### src/rtl/switch_arbiter_if.sv
// Bundle of handshake and data signals for the 4x4 switch arbiter.
//   master : request side (drives requests and output-ready), sees results
//   slave  : arbiter side (accepts requests, presents buffered packets)
// Signals:
//   req_valid/req_target/req_data : per-input packet offer (target is 2 bits per input)
//   req_ready                     : per-input accept strobe
//   out_valid/out_source/out_data : per-output buffered packet (source is 2 bits per output)
//   out_ready                     : per-output consume strobe
//   grant_cnt                     : 16-bit saturating grant counter per output
interface switch_arbiter_if #(
  parameter int DATA_W = 8
) ();
  logic [3:0]          req_valid;
  logic [7:0]          req_target;
  logic [4*DATA_W-1:0] req_data;
  logic [3:0]          req_ready;
  logic [3:0]          out_valid;
  logic [7:0]          out_source;
  logic [4*DATA_W-1:0] out_data;
  logic [3:0]          out_ready;
  logic [63:0]         grant_cnt;

  modport master (
    output req_valid, req_target, req_data, out_ready,
    input  req_ready, out_valid, out_source, out_data, grant_cnt
  );

  modport slave (
    input  req_valid, req_target, req_data, out_ready,
    output req_ready, out_valid, out_source, out_data, grant_cnt
  );
endinterface

### src/rtl/switch_arbiter.sv
// 4-input / 4-output switch arbiter with one single-entry buffer per output.
// Each output runs its own round-robin arbitration among the inputs that
// target it; the winner is accepted combinationally (req_ready) and its
// packet lands in the output buffer at the next rising edge.
// Ports:
//   clk : system clock, rising edge
//   rst : asynchronous active-high reset
//   bus : switch_arbiter_if slave modport (requests, output buffers, counters)
module switch_arbiter #(
  parameter int DATA_W = 8
) (
  input  logic             clk,
  input  logic             rst,
  switch_arbiter_if.slave  bus
);
  localparam int N = 4;

  logic [N-1:0]        buf_valid;
  logic [1:0]          buf_src  [N];
  logic [DATA_W-1:0]   buf_data [N];
  logic [1:0]          ptr      [N];
  logic [15:0]         cnt      [N];

  logic [N-1:0]        open_out;
  logic [N-1:0]        grant_any;
  logic [1:0]          grant_idx [N];
  logic [N-1:0]        ready;

  logic [7:0]          src_flat;
  logic [N*DATA_W-1:0] data_flat;
  logic [63:0]         cnt_flat;

  // An output can take a new packet when empty, or when its current packet
  // is being consumed this cycle (drain and refill together).
  always_comb begin
    open_out = '0;
    for (int j = 0; j < N; j++) begin
      open_out[j] = !buf_valid[j] || bus.out_ready[j];
    end
  end

  // Round-robin search starting just after the last granted input; the
  // last-granted input itself is checked last (k = 4 wraps to ptr + 0).
  always_comb begin
    logic [1:0] idx;
    idx       = '0;
    ready     = '0;
    grant_any = '0;
    for (int j = 0; j < N; j++) begin
      grant_idx[j] = '0;
      for (int k = 1; k <= N; k++) begin
        idx = ptr[j] + 2'(k);
        if (!rst && open_out[j] && !grant_any[j] && bus.req_valid[idx] &&
            bus.req_target[{idx, 1'b0} +: 2] == 2'(j)) begin
          grant_any[j] = 1'b1;
          grant_idx[j] = idx;
        end
      end
      if (grant_any[j]) begin
        ready[grant_idx[j]] = 1'b1;
      end
    end
  end

  always_ff @(posedge clk or posedge rst) begin
    if (rst) begin
      buf_valid <= '0;
      for (int j = 0; j < N; j++) begin
        buf_src[j]  <= '0;
        buf_data[j] <= '0;
        ptr[j]      <= 2'd3;
        cnt[j]      <= '0;
      end
    end else begin
      for (int j = 0; j < N; j++) begin
        if (grant_any[j]) begin
          buf_valid[j] <= 1'b1;
          buf_src[j]   <= grant_idx[j];
          buf_data[j]  <= bus.req_data[int'(grant_idx[j]) * DATA_W +: DATA_W];
          ptr[j]       <= grant_idx[j];
          if (cnt[j] != 16'hFFFF) begin
            cnt[j] <= cnt[j] + 16'd1;
          end
        end else if (buf_valid[j] && bus.out_ready[j]) begin
          buf_valid[j] <= 1'b0;
        end
      end
    end
  end

  always_comb begin
    src_flat  = '0;
    data_flat = '0;
    cnt_flat  = '0;
    for (int j = 0; j < N; j++) begin
      src_flat[2*j +: 2]           = buf_src[j];
      data_flat[j*DATA_W +: DATA_W] = buf_data[j];
      cnt_flat[16*j +: 16]         = cnt[j];
    end
  end

  assign bus.req_ready  = ready;
  assign bus.out_valid  = buf_valid;
  assign bus.out_source = src_flat;
  assign bus.out_data   = data_flat;
  assign bus.grant_cnt  = cnt_flat;
endmodule
### src/flat_wrapper.sv
// flat-port wrapper written by rule: the top's interface ports become plain ports
module switch_arbiter_flat 
#(
  parameter int DATA_W = 8
)
  (clk, rst, bus_req_valid, bus_req_target, bus_req_data, bus_out_ready, bus_req_ready, bus_out_valid, bus_out_source, bus_out_data, bus_grant_cnt);
  switch_arbiter_if #(.DATA_W(DATA_W)) bus_i ();
  input  logic clk;
  input  logic rst;
  input wire logic [$bits(bus_i.req_valid)-1:0] bus_req_valid;
  input wire logic [$bits(bus_i.req_target)-1:0] bus_req_target;
  input wire logic [$bits(bus_i.req_data)-1:0] bus_req_data;
  input wire logic [$bits(bus_i.out_ready)-1:0] bus_out_ready;
  output wire logic [$bits(bus_i.req_ready)-1:0] bus_req_ready;
  output wire logic [$bits(bus_i.out_valid)-1:0] bus_out_valid;
  output wire logic [$bits(bus_i.out_source)-1:0] bus_out_source;
  output wire logic [$bits(bus_i.out_data)-1:0] bus_out_data;
  output wire logic [$bits(bus_i.grant_cnt)-1:0] bus_grant_cnt;
  assign bus_i.req_valid = bus_req_valid;
  assign bus_i.req_target = bus_req_target;
  assign bus_i.req_data = bus_req_data;
  assign bus_i.out_ready = bus_out_ready;
  assign bus_req_ready = bus_i.req_ready;
  assign bus_out_valid = bus_i.out_valid;
  assign bus_out_source = bus_i.out_source;
  assign bus_out_data = bus_i.out_data;
  assign bus_grant_cnt = bus_i.grant_cnt;
  switch_arbiter #(.DATA_W(DATA_W)) u_core (.clk(clk), .rst(rst), .bus(bus_i));
endmodule
### config.mk
export PLATFORM = asap7
export DESIGN_NAME = switch_arbiter_flat
export DESIGN_NICKNAME = d
export VERILOG_FILES = /design/src/rtl/switch_arbiter_if.sv /design/src/rtl/switch_arbiter.sv /design/src/flat_wrapper.sv
export SDC_FILE = /design/constraint.sdc
export NUM_CORES = 1
export LEC_CHECK = 0
export BUFFER_PORTS_ARGS = -buffer_cell BUFx2_ASAP7_75t_R
export CAP_MARGIN = 20
export CORE_ASPECT_RATIO = 0.7
export CORE_UTILIZATION = 30
export CORNER = BC
export CTS_BUF_LIST = BUFx8_ASAP7_75t_R BUFx16f_ASAP7_75t_R
export CTS_CLUSTER_DIAMETER = 40
export DETAILED_ROUTE_END_ITERATION = 12
export GPL_TIMING_DRIVEN = 0
export SYNTH_ARGS = -nofsm -noshare
export SYNTH_HDL_FRONTEND = slang
export SYNTH_SLANG_ARGS = --single-unit
### constraint.sdc
# times in ps, capacitances in fF
create_clock -name clk -period 586 [get_ports clk]
set_input_delay 87.9 -clock clk [delete_from_list [all_inputs] [get_ports clk]]
set_output_delay 87.9 -clock clk [all_outputs]
set_load 2 [all_outputs]
==> results_dict.tcl <==
set metrics [dict create \
    timing.critical_path.slowest_cell_delay_ps 62 \
    tritoncts_clock_tree "done" \
    worst_ep_required_time_ps 498 \
    power-per-cell-area_nw_per_um2 13600 \
    layout-area-overhead-vs-synth_pct 21.7 \
    clk_transition_reported_paths_ps 10 \
    grt_pass1_vias 9204 \
    hold_viol 0 \
    floorplan.rows 62 \
    ant_nets 0 \
    setup-violations-final 0 \
    final_cell_area_sq_um 152 \
    dp_hpwl_mm 2.78 \
    count_of_cell_types_in_the_netlist 44 \
    globalplace.congestion 0.584 \
    final_net_count 1289 \
    cell_type_contributing_the_most_total_cell_area_after_synthesis "DFFASRHQNx1" \
    critPathKind "reg2out" \
    hold_wc_path_type "in2reg" \
    drive_gt1_frac 0.371 \
    routed_wire_length_per_instance_um 2.53 \
    critical_path_s_slowest_cell "DFFASRHQNx1" \
    drtPass1Iterations 4 \
    worstSetupStartpointType "register" \
    vias_per_cell 7.71 \
    cts.repair.resized 0 \
    grtUsageTotal 0.0823 \
    leakage_power_nw 85.2 \
    postSynthRegisterBits 116 \
    fin_worst_skew_ps 5.64 \
    asyncSetResetFlopFracSynth 1.00 \
    fmax_ghz 2.09 \
    clockBufferDepth 2 \
    first_pass_grt_wire_length_mm 5.15 \
    cts_setup_buffers 0 \
    worst-slew-pin-transition_ps 144 \
    syn_inst 953 \
    clock-root-buffer "BUFx8" \
    remaining_drc_errors 0 \
    yosys_warnings 1 \
    most_repeated_cell_in_the_gate_level_netlist_after_synthesis "INVx1" \
    synth_top_cells_by_area "DFFASRHQNx1 (35%), OA21x2 (5.2%), INVx1 (5.2%), XNOR2x2 (5.0%), AO21x1 (4.8%)" \
    antennaDiodeCount 0 \
    ctsHtreeMaxLevel 4 \
    io_buffers 150 \
    slew_violations 0 \
    worstPathArrival_ps 389 \
    fp.coreArea_sq_um 407 \
    crit_buf_inv 4 \
    max_slew_margin 0.550 \
    critPathTopFamily "simple AND/OR/NAND/NOR gates" \
    post_synth_most_frequent_cells "INVx1 (147), DFFASRHQNx1 (116), AO21x1 (69)" \
    maximum_resistive_drop_on_vdd_mv 3.18 \
    insertion_delay_ps 61 \
    cp_cell_sequence "XOR2x1 > OR3x1 > INVx1 > AO32x1 > BUFx6f > AOI221x1 > NAND2x1 > BUFx3 > NOR3x1 > OR3x1 > BUFx2" \
    grt_start_max_net_pins 51 \
    total_overflow_reported_by_the_global_router 0 \
    die_area_sq_um 502 \
    die_width_um 26.4 \
    drv_cap 0 \
    path_common_cell "OR3x1" \
    cts_buffer_count 17 \
    detailedRoute.firstIterationViolations 239 \
    timing.final.crit_share 0.815 \
    synth-seq-area-share 0.353 \
    mappedNetlistArea_sq_um 125 \
    layout_min_cycle_time_ps 477 \
    timing.critical_path.fanout_max 10 \
    postPlaceCellArea_sq_um 145 \
    fin_tns_setup_ps 0 \
    outcome "finished clean" \
    yosys_most_used_dff "DFFASRHQNx1" \
    rsz0062_at_grt "no" \
    die_h_um 19.1 \
    cts_sinks 116 \
    drt-total-wl_mm 3.48 \
    number_of_top_level_design_ports 162 \
    avgSynthCellArea_sq_um 0.131 \
    starting_density_of_the_core 0.306 \
    end_kind "primary output" \
    yosys.area.top_type_share 0.353 \
    cts.hold.buffers_added 0 \
    dr_total_vias 10606 \
]
state kept, by name, indices dropped and copies added (netlist names):
name,count
u_core.ptr,8
u_core.bus.out_source,8
u_core.bus.out_valid,4
u_core.bus.out_data,32
u_core.bus.grant_cnt,64
per-stage QoR:
step                cells  setup WS (ps)  total power [W]  utilization  hold slack [ps]
floorplan            1068            118          0.00137            -             37.1
global placement     1342           31.1          0.00160        0.354             38.3
detailed placement   1344            144          0.00161        0.356             38.6
CTS                  1376            112          0.00208        0.373             29.6
global route         1376           93.5          0.00214        0.373             28.9
finish               1376            109          0.00207        0.373             34.3
worst register-to-register path, stage by stage (launching register included):
cell and delay (ps):
DFFASRHQNx1 62, XOR2x1 31, OR3x1 29, INVx1 8, AO32x1 21, BUFx6f 16
AOI221x1 50, NAND2x1 32, BUFx3 26, AO21x1 20, AO221x1 19
metal layers:
layer | vias up | global-route usage | wire length [um]
M3 | 722 | 0.141 | 1500
M5 | 4 | 0.0211 | 117
M7 | - | 0 | 0
M2 | 5945 | 0.207 | 1440
M1 | 3805 | - | -
M6 | 0 | 0 | 1
M4 | 130 | 0.0371 | 415
cells by family (layout without fill, tap and decap cells):
logic type | Yosys count | after routing | share of synthesized area
DFF | 116 | 116 | 0.353
other | 1 | 116 | 0.000351
AOI/OAI and AO/OA | 277 | 277 | 0.266
buffers and inverters | 206 | 390 | 0.0901
and+or+nand+nor | 306 | 306 | 0.230
xor gates and xnor gates | 47 | 47 | 0.0613
worst paths after layout:
kind	endpoint	from	depth (start not counted)	slack [ps]
min	u_core.bus.out_valid[0]	bus_out_ready[0]	2	34
max	bus_req_ready[0]	u_core.ptr[7]	11	109
max in group asynchronous	u_core.ptr[1]	rst	3	415
min reg2reg	u_core.bus.out_source[5]	u_core.bus.out_source[5]	1	38
min in group asynchronous	u_core.bus.grant_cnt[20]	rst	2	54
max reg2reg	u_core.bus.out_data[0]	u_core.ptr[7]	10	255
area by class of cell:
cell class	instances	area, sq um
plain buffers	53	4.45
clock buffers	19	5.66
clock inverters	13	1.18
fillers	2020	255
inverters	153	6.81
multi-input cells	630	69.4
flip-flops and latches	116	44.0
well taps	124	3.62
tie cells	116	5.07
repair buffers	152	11.6
power by group:
group	internal, W	leakage (nW)	total (W)	switching [W]
Clock	0.000290	6.57	0.000460	0.000170
Sequential	0.000429	13.6	0.000514	0.0000842
Combinational	0.000530	65.0	0.00109	0.000562
cell usage in the layout (no fill, tap or decap), drive strengths merged, types with 13 or more instances in the layout:
cell       count
TIEHI        116
DFFASRHQN    116
AO21          69
BUF          224
OR3           58
AND4          21
OA21          64
NAND2         30
OA211         13
OAI21         38
INV          166
AND3          43
AND2          50
NOR2          37
OR2           21
OR4           23
AO221         30
XNOR2         45
No activity file was read; power rests on OpenSTA's default activity.
